--- src/rtl/seg_capture_pkg.sv ---
// Shared constants and helpers for the seven-segment display capture block:
// segment encodings, decoded codes, bit positions and digit-select helpers.
package seg_capture_pkg;

    localparam int NUM_POS    = 4;
    localparam int CODE_W     = 4;
    localparam int SEG_W      = 8;
    localparam int SEG_A_BIT  = 0;
    localparam int SEG_G_BIT  = 6;
    localparam int SEG_DP_BIT = 7;

    localparam logic [SEG_G_BIT:0] SEG_BLANK = 7'h00;
    localparam logic [SEG_G_BIT:0] SEG_0     = 7'h3F;
    localparam logic [SEG_G_BIT:0] SEG_1     = 7'h06;
    localparam logic [SEG_G_BIT:0] SEG_2     = 7'h5B;
    localparam logic [SEG_G_BIT:0] SEG_3     = 7'h4F;
    localparam logic [SEG_G_BIT:0] SEG_4     = 7'h66;
    localparam logic [SEG_G_BIT:0] SEG_5     = 7'h6D;
    localparam logic [SEG_G_BIT:0] SEG_6     = 7'h7D;
    localparam logic [SEG_G_BIT:0] SEG_7     = 7'h07;
    localparam logic [SEG_G_BIT:0] SEG_8     = 7'h7F;
    localparam logic [SEG_G_BIT:0] SEG_9     = 7'h6F;

    localparam logic [CODE_W-1:0] CODE_BLANK = 4'hF;
    localparam logic [CODE_W-1:0] CODE_BAD   = 4'hE;

    typedef struct packed {
        logic [NUM_POS-1:0] digits;
        logic [SEG_W-1:0]   segments;
    } sample_t;

    // Digit enables are active-low, so a legal select has exactly one zero bit.
    function automatic logic is_one_cold(input logic [NUM_POS-1:0] d);
        logic ok;
        case (d)
            4'b1110, 4'b1101, 4'b1011, 4'b0111: ok = 1'b1;
            default:                            ok = 1'b0;
        endcase
        return ok;
    endfunction

    function automatic logic [1:0] cold_index(input logic [NUM_POS-1:0] d);
        logic [1:0] idx;
        idx = 2'd0;
        for (int i = 0; i < NUM_POS; i++) begin
            if (!d[i]) idx = 2'(i);
        end
        return idx;
    endfunction

endpackage

--- src/rtl/seg_capture_decode.sv ---
// Combinational seven-segment pattern decoder: maps segments A..G to a
// 4-bit digit code, flagging any pattern that is neither a digit nor blank.
module seg_decode
    import seg_capture_pkg::*;
(
    input  logic [SEG_G_BIT:0] seg,
    output logic [CODE_W-1:0]  code,
    output logic               bad
);

    always_comb begin
        code = CODE_BAD;
        bad  = 1'b1;
        case (seg)
            SEG_0:     begin code = 4'd0;       bad = 1'b0; end
            SEG_1:     begin code = 4'd1;       bad = 1'b0; end
            SEG_2:     begin code = 4'd2;       bad = 1'b0; end
            SEG_3:     begin code = 4'd3;       bad = 1'b0; end
            SEG_4:     begin code = 4'd4;       bad = 1'b0; end
            SEG_5:     begin code = 4'd5;       bad = 1'b0; end
            SEG_6:     begin code = 4'd6;       bad = 1'b0; end
            SEG_7:     begin code = 4'd7;       bad = 1'b0; end
            SEG_8:     begin code = 4'd8;       bad = 1'b0; end
            SEG_9:     begin code = 4'd9;       bad = 1'b0; end
            SEG_BLANK: begin code = CODE_BLANK; bad = 1'b0; end
            default:   begin code = CODE_BAD;   bad = 1'b1; end
        endcase
    end

endmodule

--- src/rtl/seg_capture.sv ---
// Captures a multiplexed four-digit seven-segment display: synchronises the
// drive lines, debounces each digit slot and assembles decoded frames.
module seg_capture
    import seg_capture_pkg::*;
#(
    parameter int STABLE_CYCLES = 4,
    parameter int TIMEOUT       = 4096
)
(
    input  logic                       clk,
    input  logic                       rst_n,
    input  logic [NUM_POS-1:0]         digits,
    input  logic [SEG_W-1:0]           segments,
    output logic [NUM_POS*CODE_W-1:0]  value,
    output logic [NUM_POS-1:0]         dp,
    output logic                       frame_valid,
    output logic                       bad_code,
    output logic                       stale
);

    localparam int              IDLE_W      = $clog2(TIMEOUT + 1);
    localparam logic [7:0]      STABLE_LAST = 8'(STABLE_CYCLES - 1);
    localparam logic [IDLE_W-1:0] IDLE_MAX  = IDLE_W'(TIMEOUT);

    sample_t             sync1;
    sample_t             sync2;
    sample_t             prev;
    logic [7:0]          stable_cnt;
    logic                armed;
    logic [IDLE_W-1:0]   idle_cnt;
    logic [IDLE_W-1:0]   idle_next;
    logic [NUM_POS-1:0]  seen;
    logic [NUM_POS-1:0]  seen_next;
    logic                changed;
    logic                well_formed;
    logic                accept;
    logic [1:0]          pos;
    logic [CODE_W-1:0]   dec_code;
    logic                dec_bad;

    seg_decode u_decode (
        .seg  (sync2.segments[SEG_G_BIT:0]),
        .code (dec_code),
        .bad  (dec_bad)
    );

    assign changed     = (sync2 != prev);
    assign well_formed = is_one_cold(sync2.digits);
    assign pos         = cold_index(sync2.digits);
    assign accept      = armed && !changed && well_formed && (stable_cnt == STABLE_LAST);
    assign seen_next   = seen | ~sync2.digits;
    assign idle_next   = accept ? '0 :
                         (idle_cnt == IDLE_MAX) ? idle_cnt : idle_cnt + 1'b1;

    // Two-flop synchroniser plus the hold-time counter; armed guarantees a
    // single accept per hold, and only a change of the sample re-arms it.
    always_ff @(posedge clk or negedge rst_n) begin
        if (!rst_n) begin
            sync1      <= '0;
            sync2      <= '0;
            prev       <= '0;
            stable_cnt <= '0;
            armed      <= 1'b1;
        end else begin
            sync1.digits   <= digits;
            sync1.segments <= segments;
            sync2          <= sync1;
            prev           <= sync2;
            if (changed) begin
                stable_cnt <= '0;
                armed      <= 1'b1;
            end else begin
                if (stable_cnt != 8'hFF) stable_cnt <= stable_cnt + 8'd1;
                if (accept) armed <= 1'b0;
            end
        end
    end

    // Frame assembly: completion is detected on seen_next so the pulse lines
    // up with the write of the last nibble.
    always_ff @(posedge clk or negedge rst_n) begin
        if (!rst_n) begin
            value       <= '1;
            dp          <= '0;
            seen        <= '0;
            frame_valid <= 1'b0;
            bad_code    <= 1'b0;
        end else begin
            frame_valid <= 1'b0;
            bad_code    <= 1'b0;
            if (accept) begin
                value[{pos, 2'b00} +: CODE_W] <= dec_code;
                dp[pos]                       <= sync2.segments[SEG_DP_BIT];
                bad_code                      <= dec_bad;
                if (seen_next == '1) begin
                    frame_valid <= 1'b1;
                    seen        <= '0;
                end else begin
                    seen <= seen_next;
                end
            end
        end
    end

    always_ff @(posedge clk or negedge rst_n) begin
        if (!rst_n) begin
            idle_cnt <= '0;
            stale    <= 1'b0;
        end else begin
            idle_cnt <= idle_next;
            stale    <= (idle_next == IDLE_MAX);
        end
    end

endmodule

--- config.mk ---
export PLATFORM = ihp-sg13g2
export DESIGN_NAME = seg_capture
export DESIGN_NICKNAME = d
export VERILOG_FILES = /design/src/rtl/seg_capture_pkg.sv /design/src/rtl/seg_capture_decode.sv /design/src/rtl/seg_capture.sv
export SDC_FILE = /design/constraint.sdc
export NUM_CORES = 1
export LEC_CHECK = 0
export ABC_CLOCK_PERIOD_IN_PS = 3500
export BUFFER_PORTS_ARGS = -buffer_cell sg13g2_buf_4
export CAP_MARGIN = 15
export CORE_UTILIZATION = 58
export CTS_CLUSTER_SIZE = 7
export DETAILED_ROUTE_END_ITERATION = 8
export PLACE_DENSITY = 0.85
export SKIP_CTS_REPAIR_TIMING = 1
export SLEW_MARGIN = 20
export SYNTH_ARGS = -nofsm -noshare
export SYNTH_HDL_FRONTEND = slang
export SYNTH_SLANG_ARGS = --single-unit
export TNS_END_PERCENT = 20
--- constraint.sdc ---
create_clock -name clk -period 3.5 [get_ports clk]
set_clock_uncertainty 0.05 [all_clocks]
set_input_delay 1.05 -clock clk [delete_from_list [all_inputs] [get_ports clk]]
set_output_delay 1.05 -clock clk [all_outputs]
set_load 0.03 [all_outputs]
==> impl_metrics.env, run 1 <==
export IMPL_place_ws_ns=1.42
export IMPL_path_cells="inv_1, buf_4"
export IMPL_power_leakage_uw=0.255
export IMPL_fin_setup_tns_ns=0
export IMPL_cp_start_kind="flop"
export IMPL_synthMuxAreaShare_pct=5.77
export IMPL_maxSlewHeadroom_pct=86.0
export IMPL_required_ns=2.40
export IMPL_path_clk_slew_ns=0.04
export IMPL_cts_root_buf="buf_4"
export IMPL_syn_nets=318
export IMPL_fill_cells=488
export IMPL_vias=2284
export IMPL_cp_depth=2
export IMPL_grt_pass1_wl_um=14700
export IMPL_dieArea_um2=20100
export IMPL_drv_cap=0
export IMPL_gp_congestion=0.479
export IMPL_ys_warn_count=1
export IMPL_worstSetupPathType="reg -> out"
export IMPL_synth_top_cell_area_share_pct=63.0
export IMPL_synth_area_leaders="dfrbpq_1 (63%), mux2_1 (5.8%), xor2_1 (4.0%), nor2_1 (2.6%), inv_1 (2.5%)"
export IMPL_synthesis_area_um2=6610
export IMPL_drtAntennaViolNets=0
export IMPL_io_pins=37
export IMPL_synth_top_cell_by_area="dfrbpq_1"
export IMPL_crit_fanout=2
export IMPL_first_pass_iters=4
export IMPL_fp_dieW_um=142
export IMPL_grt_setup_unrepaired="no"
export IMPL_crit_path_end_kind="primary output"
export IMPL_rows=27
export IMPL_outcome="complete, but fails checks"
export IMPL_gr_usage_all_layers_pct=6.47
export IMPL_avgSynthCellArea_um2=21.7
export IMPL_synth_most_common_cell="dfrbpq_1"
export IMPL_layout_drive_gt1_share_pct=16.1
export IMPL_clk_latency_ns=0.33
export IMPL_grt_pass1_vias=2406
export IMPL_max_stage_delay_ns=0.19
export IMPL_first_iter_violations=215
export IMPL_io_buffers=36
export IMPL_synth_distinct_cells=34
export IMPL_synth_compound_area_share_pct=4.01
export IMPL_synth_comb_area_leader="simple AND/OR/NAND/NOR gates"
export IMPL_drv_fanout=1
export IMPL_setup_viol=0
export IMPL_grt_antenna_before_repair=0
export IMPL_synth_top_cells_by_count="dfrbpq_1 (85), inv_1 (30), nor2_1 (24)"
export IMPL_cp_arrival_ns=0.67
export IMPL_violations="fanout limit"
export IMPL_overflow=0
export IMPL_fin_ws_ns=1.73
export IMPL_synthCells=304
export IMPL_synthToLayoutAreaGrowth_pct=13.4
export IMPL_synth_seq_cells=85
export IMPL_critPathBufInv=2
export IMPL_wl_um=8660
export IMPL_vdd_drop_max_uv=2510
export IMPL_drc=0
export IMPL_slowest_stage="dfrbpq_1"
export IMPL_synth_xor_area_share_pct=5.71
export IMPL_grt_max_degree=17
export IMPL_finalCriticalPeriod_ns=1.77
export IMPL_fmax_ghz=0.565
export IMPL_metal4_length_um=164
export IMPL_vias_per_cell=6.04
export IMPL_critPathTopFamily="flip-flops"
export IMPL_initial_core_util_pct=61.0
export IMPL_cts_buffer_depth=2
export IMPL_yosysSeqAreaShare_pct=63.0
export IMPL_htree_levels=4
export IMPL_cts_tree="built"
export IMPL_hpwl_um=6590
export IMPL_hold_depth=0
export IMPL_hold_class="reg -> reg"
export IMPL_tightest_slew_ns=0.352
export IMPL_metal3_length_um=3850
export IMPL_n_antenna_cell=0
export IMPL_drt_metal2_wl_um=4650
export IMPL_ys_flop_type="dfrbpq_1"
export IMPL_cts_buffers=17
export IMPL_power_density_nw_per_um2=262
export IMPL_die_h_um=142
export IMPL_post_drt_wl_per_cell_um=22.9
export IMPL_nets=383
export IMPL_coreArea_um2=10800
export IMPL_tap_cell_count=0
export IMPL_slew_viol_final=0
export IMPL_synth_simple_area_share_pct=15.0
export IMPL_finalHoldViolations=0
export IMPL_cts_num_sinks=85
export IMPL_worstRegToRegCells=8
export IMPL_timing_final_crit_share_pct=50.5
-- path summary, 6_finish.rpt --
kind                           from           end  slack (ns)
max                        value[4]      value[4]        1.73
min                        sync1[1]      sync2[1]        0.14
max reg2reg                sync2[9]   idle_cnt[6]        1.78
min reg2reg                sync1[1]      sync2[1]        0.14
max in group asynchronous     rst_n      value[6]        1.76
min in group asynchronous     rst_n  idle_cnt[10]        0.87
-- kinds of logic after synthesis --
group | after synthesis
AO/OA/AOI/OAI | 25
AND/OR/NAND/NOR | 103
buffers and inverters | 44
flip-flops | 85
XOR/XNOR | 26
multiplexers | 21
-- where the power goes --
| group | switching [uW] | internal (uW) |
|---|---|---|
| sequential | 7.21 | 1310 |
| clock | 241 | 354 |
| combinational | 27.9 | 21.1 |
| total | 277 | 1690 |
-- routing by layer --
| layer | vias up | GRT usage [%] | share of wire, % |
|---|---|---|---|
| Metal4 | 0 | 0 | 1.9 |
| Metal1 | 1241 | - | - |
| Metal2 | 1005 | 16.3 | 54 |
| Metal5 | - | 0 | 0 |
| Metal3 | 38 | 10.3 | 44 |
-- final cells by class --
type                            count  area [um^2]  area share, %
Timing Repair Buffer               60          697           9.30
Sequential cell                    85         4160           55.6
Clock buffer                       17          392           5.23
Inverter                           30          163           2.18
Multi-Input combinational cell    175         2020           26.9
Clock inverter                     11         59.9          0.799
-- sequential cells by signal, indices dropped and copies added (netlist names) --
| signal | count |
|---|---|
| sync2 | 12 |
| dp | 4 |
| stale | 1 |
| bad_code | 1 |
| frame_valid | 1 |
| seen | 4 |
| idle_cnt | 13 |
| value | 16 |
| sync1 | 12 |
| armed | 1 |
| prev | 12 |
| stable_cnt | 8 |
-- layout by cell type, fill, tap and decap left out, drive strengths merged, types with 5 or more instances in the layout --
cell type and count:
a21oi 12, a22oi 5, and2 8, and4 6
buf 77, dfrbpq 85, inv 41, mux2 21
nand2 12, nand3 8, nand4 8, nor2 25
nor3 16, nor4 8, xnor2 8, xor2 18
-- stage by stage --
| step | utilization, % | hold WS [ns] | area (um^2) | std cells | total power [uW] |
|---|---|---|---|---|---|
| after detailed placement | 65.0 | 0.134 | 7040 | 350 | 1380 |
| after global placement | 65.0 | 0.134 | 7040 | 350 | 1380 |
| final | 69.2 | 0.140 | 7490 | 378 | 1970 |
| after CTS | 69.2 | 0.142 | 7490 | 378 | 1980 |
| after global routing | 69.2 | 0.142 | 7490 | 378 | 2030 |
| after floorplan | - | 0.134 | 6610 | 304 | 1360 |
Power figures use the tool's default switching activity.
==> run 2, diff against run 1 <==
ABC_AREA = 1   (was unset)
ABC_CLOCK_PERIOD_IN_PS = 1700   (was 3500)
CORE_UTILIZATION = 57   (was 58)
PLACE_DENSITY = 0.84   (was 0.85)
clock period = 1.7 ns   (was 3.5 ns; I/O delays follow)
==> run 2 against run 1 <==
Compared with the run above: power increased by 110%; synthesized cell count grew 16%; sequential share of layout area shrank 0.61 points; the flow still finishes with violations (fanout limit); non-clock buffer count rose by 3.
==> impl_metrics.env, run 2 <==
export IMPL_top_layer_used="Metal4"
export IMPL_swShare_pct=13.9
export IMPL_synthCells=353
export IMPL_synthesis_area_um2=6410
export IMPL_setup_viol=0
export IMPL_drc=0
export IMPL_initial_core_util_pct=59.4
export IMPL_slowest_stage="dfrbpq_1"
export IMPL_syn_nets=367
export IMPL_cpMostUsedCell="nor2_1"
export IMPL_synth_area_leaders="dfrbpq_1 (65%), nand2_1 (6.2%), inv_1 (4.6%), o21ai_1 (3.5%), nor2_1 (3.4%)"
export IMPL_vias_per_cell=5.86
export IMPL_synth_distinct_cells=26
export IMPL_seq_power_share_pct=67.5
export IMPL_drt_metal2_wl_um=5300
export IMPL_power_leakage_uw=0.253
export IMPL_synth_top_cell_area_share_pct=65.0
export IMPL_outcome="complete, but fails checks"
export IMPL_hold_depth=0
export IMPL_coreArea_um2=10800
export IMPL_fp_dieW_um=141
export IMPL_crit_path_end_kind="flop"
export IMPL_p_comb_share_pct=2.4
export IMPL_required_ns=1.86
export IMPL_clk_latency_ns=0.33
export IMPL_cts_tree="built"
export IMPL_pwr_share_clk_pct=30.2
export IMPL_synth_most_common_cell="dfrbpq_1"
export IMPL_ys_warn_count=1
export IMPL_cts_root_buf="buf_4"
export IMPL_finalHoldViolations=0
export IMPL_internal_power_uw=3470
export IMPL_finalCriticalPeriod_ns=1.57
export IMPL_maxSlewHeadroom_pct=91.0
export IMPL_power_density_nw_per_um2=533
export IMPL_avgSynthCellArea_um2=18.1
export IMPL_synth_top_cells_by_count="dfrbpq_1 (85), nand2_1 (55), inv_1 (54)"
export IMPL_final_cell_mix="dfrbpq_1 (85), inv_1 (65), nand2_1 (54)"
export IMPL_htree_levels=4
export IMPL_timing_final_crit_share_pct=92.3
export IMPL_cp_arrival_ns=1.72
export IMPL_cts_buffer_depth=2
export IMPL_violations="fanout limit"
export IMPL_placed_area_um2=7080
export IMPL_fmax_ghz=0.638
export IMPL_grt_pass1_vias=2553
export IMPL_regMostFlops="value"
export IMPL_gr_usage_all_layers_pct=6.99
export IMPL_io_pins=37
export IMPL_post_drt_wl_per_cell_um=21.6
export IMPL_fill_cells=461
export IMPL_whs_ns=0.143
export IMPL_reg2reg_setup_slack_ns=0.13
export IMPL_grt_antenna_before_repair=0
export IMPL_synth_top_cell_by_area="dfrbpq_1"
export IMPL_ys_flop_type="dfrbpq_1"
export IMPL_crit_fanout=6
export IMPL_overflow=0
export IMPL_reg_largest_list="value (16), idle_cnt (13)"
export IMPL_synthToLayoutAreaGrowth_pct=18.3
export IMPL_largest_register_ffs=16
export IMPL_worstRegToRegCells=11
export IMPL_drv_fanout=1
export IMPL_grt_pass1_wl_um=15600
export IMPL_post_route_util_pct=70.3
export IMPL_hold_class="reg -> reg"
export IMPL_min_delay_start="sync1[10]"
export IMPL_fin_area_um2=7580
export IMPL_holdPathEnd="sync2[10]"
export IMPL_grt_setup_unrepaired="yes"
export IMPL_path_cells="xor2_1, nor2_1, nand2_1, nor2_1, nand3_1, buf_1, o21ai_1, nand2_1, nor2_1, nand3_1, nor2_1"
export IMPL_timing_rr_start="sync2[11]"
export IMPL_yosysSeqAreaShare_pct=65.0
export IMPL_gp_congestion=0.475
export IMPL_wl_um=9500
export IMPL_max_stage_delay_ns=0.23
export IMPL_critPathTopFamily="simple AND/OR/NAND/NOR gates"
export IMPL_grt_max_degree=17
export IMPL_rows=27
export IMPL_synth_seq_cells=85
export IMPL_hpwl_um=7080
export IMPL_layout_commonest_cell="dfrbpq_1"
export IMPL_placed_cells=409
export IMPL_critPathBufInv=1
export IMPL_final_cells=439
export IMPL_cts_num_sinks=85
export IMPL_vias=2574
export IMPL_die_h_um=141
export IMPL_tap_cell_count=0
export IMPL_first_iter_violations=210
export IMPL_io_buffers=36
export IMPL_cts_buffers=17
export IMPL_path_clk_slew_ns=0.03
export IMPL_first_pass_iters=4
export IMPL_cp_start_kind="flop"
export IMPL_worstSetupPathType="reg -> reg"
export IMPL_dieArea_um2=19900
export IMPL_vdd_drop_max_uv=8600
export IMPL_slew_viol_final=0
export IMPL_reg2reg_to="stale"
export IMPL_switching_power_uw=563
export IMPL_critPathLaunch="sync2[11]"
export IMPL_drtAntennaViolNets=0
export IMPL_metal4_length_um=315
export IMPL_layout_drive_gt1_share_pct=15.7
export IMPL_nets=444
export IMPL_tightest_slew_ns=0.225
export IMPL_drv_cap=0
export IMPL_fin_setup_tns_ns=0
export IMPL_n_antenna_cell=0
export IMPL_metal3_length_um=3880
[run 2: power groups by stage]
stage               Clock, uW  Combinational, uW  Sequential [uW]
floorplan                   0               33.4             2750
global placement            0               89.2             2750
detailed placement          0               92.2             2750
CTS                      1250               93.8             2720
global route             1330                106             2720
finish                   1220               95.9             2720
[run 2: kinds of logic (layout without fill, tap and decap cells)]
kind of cell,count (synthesis),in the layout,share of synthesized area [%]
AO/OA/AOI/OAI,42,42,6.20
XOR/XNOR,16,16,3.63
buffers and inverters,61,147,5.49
flip-flops,85,85,65.0
AND/OR/NAND/NOR,149,149,19.7
[run 2: routing by layer]
| layer | up-vias | global-route usage, % |
|---|---|---|
| Metal1 | 1370 | - |
| Metal2 | 1123 | 19.0 |
| Metal3 | 81 | 10.0 |
| Metal4 | 0 | 0 |
| Metal5 | - | 0 |
[run 2: worst max-delay path by stage]
stage	endpoint	slack, ns	cells past startpoint
global route	stale	-0.02	11
floorplan	value[12]	0.39	10
global placement	value[1]	0.12	11
CTS	value[1]	0.03	10
detailed placement	value[1]	0.08	11
finish	stale	0.13	11
[run 2: per-stage QoR]
step                total power (uW)  setup WS (ns)
global route                    4160        -0.0188
detailed placement              2840         0.0778
global placement                2840          0.122
CTS                             4060         0.0313
finish                          4040          0.132
floorplan                       2780          0.389
[run 2: layout make-up]
type | count | area, um^2 | share of cell area [%]
Multi-Input combinational cell | 207 | 1910 | 25.2
Clock inverter | 11 | 59.9 | 0.790
Inverter | 56 | 308 | 4.07
Clock buffer | 17 | 392 | 5.17
Sequential cell | 85 | 4160 | 55.0
Timing Repair Buffer | 63 | 740 | 9.77
==> run 3, diff against run 2 <==
CELL_PAD_IN_SITES_DETAIL_PLACEMENT = 0   (was unset)
CELL_PAD_IN_SITES_GLOBAL_PLACEMENT = 1   (was unset)
CORE_UTILIZATION = 47   (was 57)
==> run 3 against run 2 <==
Compared with the run above: critical path type unchanged; fmax up 0.31%; final cell count is 1.6% higher; wire length down 1.9%; the flow still finishes with violations (fanout limit); clock power about the same; global-route usage is 1.1 points lower; core utilization shrank 12 points; flip-flop and latch count did not move; largest power group unchanged.
==> impl_metrics.env, run 3 (synthesized netlist as in run 2, its figures left out) <==
export IMPL_wl_um=9320
export IMPL_cp_depth=12
export IMPL_critPathTopFamily="simple AND/OR/NAND/NOR gates"
export IMPL_largest_register_ffs=16
export IMPL_critPathBufInv=3
export IMPL_cts_buffer_depth=2
export IMPL_hold_class="reg -> reg"
export IMPL_critPathLaunch="sync2[3]"
export IMPL_fp_dieW_um=152
export IMPL_swShare_pct=14.0
export IMPL_timing_final_crit_share_pct=92.0
export IMPL_cp_start_kind="flop"
export IMPL_grt_max_degree=17
export IMPL_fmax_ghz=0.640
export IMPL_initial_core_util_pct=48.6
export IMPL_htree_levels=4
export IMPL_min_delay_start="sync1[4]"
export IMPL_dieArea_um2=23000
export IMPL_fin_setup_tns_ns=0
export IMPL_io_pins=37
export IMPL_vias=2535
export IMPL_layout_drive_gt1_share_pct=15.7
export IMPL_finalHoldViolations=0
export IMPL_coreArea_um2=13200
export IMPL_regMostFlops="value"
export IMPL_vdd_drop_max_uv=5620
export IMPL_slowest_stage="dfrbpq_1"
export IMPL_fin_ws_ns=0.136
export IMPL_metal4_length_um=126
export IMPL_p_total_uw=4040
export IMPL_timing_rr_start="sync2[3]"
export IMPL_post_drt_wl_per_cell_um=20.9
export IMPL_vias_per_cell=5.68
export IMPL_grt_pass1_vias=2626
export IMPL_cts_buffers=17
export IMPL_gr_usage_all_layers_pct=5.91
export IMPL_grt_setup_unrepaired="no"
export IMPL_placed_area_um2=7110
export IMPL_n_antenna_cell=0
export IMPL_cts_num_sinks=85
export IMPL_finalCriticalPeriod_ns=1.56
export IMPL_fill_cells=705
export IMPL_slew_viol_final=0
export IMPL_path_cells="xor2_1, nor2_1, nand2_1, nor2_1, nand2_2, inv_2, nand2_2, inv_2, nand3_1, buf_2, nand2_1, o21ai_1"
export IMPL_p_comb_share_pct=2.3
export IMPL_fin_area_um2=7620
export IMPL_crit_fanout=8
export IMPL_drc=0
export IMPL_drtAntennaViolNets=0
export IMPL_nets=451
export IMPL_internal_power_uw=3470
export IMPL_tap_cell_count=0
export IMPL_overflow=0
export IMPL_setup_viol=0
export IMPL_placed_cells=414
export IMPL_drt_metal2_wl_um=5150
export IMPL_switching_power_uw=568
export IMPL_power_density_nw_per_um2=531
export IMPL_hold_depth=0
export IMPL_rows=30
export IMPL_cp_arrival_ns=1.73
export IMPL_path_clk_slew_ns=0.03
export IMPL_io_buffers=36
export IMPL_power_leakage_uw=0.387
export IMPL_reg_largest_list="value (16), idle_cnt (13)"
export IMPL_layout_commonest_cell="dfrbpq_1"
export IMPL_cts_root_buf="buf_4"
export IMPL_cts_tree="built"
export IMPL_pwr_share_clk_pct=30.3
export IMPL_tightest_slew_ns=0.227
export IMPL_hpwl_um=7090
export IMPL_max_stage_delay_ns=0.24
export IMPL_synthToLayoutAreaGrowth_pct=18.9
export IMPL_first_pass_iters=4
export IMPL_seq_power_share_pct=67.3
export IMPL_crit_path_end_kind="flop"
export IMPL_drv_cap=0
export IMPL_maxSlewHeadroom_pct=91.0
export IMPL_final_cell_mix="dfrbpq_1 (85), inv_1 (65), nand2_1 (54)"
export IMPL_metal3_length_um=4040
export IMPL_violations="fanout limit"
export IMPL_gp_congestion=0.484
export IMPL_grt_pass1_wl_um=16000
export IMPL_final_cells=446
export IMPL_die_h_um=152
export IMPL_worstSetupPathType="reg -> reg"
export IMPL_worstRegToRegCells=12
export IMPL_place_ws_ns=0.148
export IMPL_grt_antenna_before_repair=0
export IMPL_outcome="complete, but fails checks"
export IMPL_first_iter_violations=109
export IMPL_drv_fanout=1
export IMPL_required_ns=1.86
export IMPL_clk_latency_ns=0.33
==> run 3: cell count changes in the layout (fill, tap and decap cells not counted), sizes merged <==
cell / delta
buf: +7
==> run 3: power groups by stage <==
stage               Clock [uW]  Combinational (uW)  Sequential, uW
finish                    1230                94.6            2720
global route              1340                 106            2720
CTS                       1260                94.7            2720
detailed placement           0                93.7            2750
global placement             0                92.0            2750
floorplan                    0                33.4            2750
==> run 3: final cells by class <==
type | count | area, um^2 | area share [%]
inverter | 56 | 308 | 4.05
timing repair buffer | 70 | 782 | 10.3
sequential | 85 | 4160 | 54.7
clock buffer | 17 | 392 | 5.14
clock inverter | 11 | 59.9 | 0.786
multi-input combinational | 207 | 1910 | 25.1
==> run 3: worst paths after layout <==
kind | slack [ns] | endpoint
min in group asynchronous | 0.33 | sync1[4]
max in group asynchronous | 0.85 | frame_valid
hold / removal | 0.14 | sync2[4]
setup reg to reg | 0.14 | value[1]
hold reg to reg | 0.14 | sync2[4]
setup / recovery | 0.14 | value[1]
==> run 3: metrics by stage <==
step | utilization, % | hold slack [ns]
CTS | 57.4 | 0.143
detailed placement | 54.0 | 0.134
global route | 57.8 | 0.145
floorplan | - | 0.134
finish | 57.8 | 0.143
global placement | 54.0 | 0.134
==> run 3: layer usage <==
| layer | share of wire [%] | up-vias | global-route usage, % |
|---|---|---|---|
| Metal1 | - | 1381 | - |
| Metal2 | 55 | 1127 | 15.3 |
| Metal3 | 43 | 27 | 9.10 |
| Metal4 | 1.4 | 0 | 0 |
| Metal5 | 0 | - | 0 |
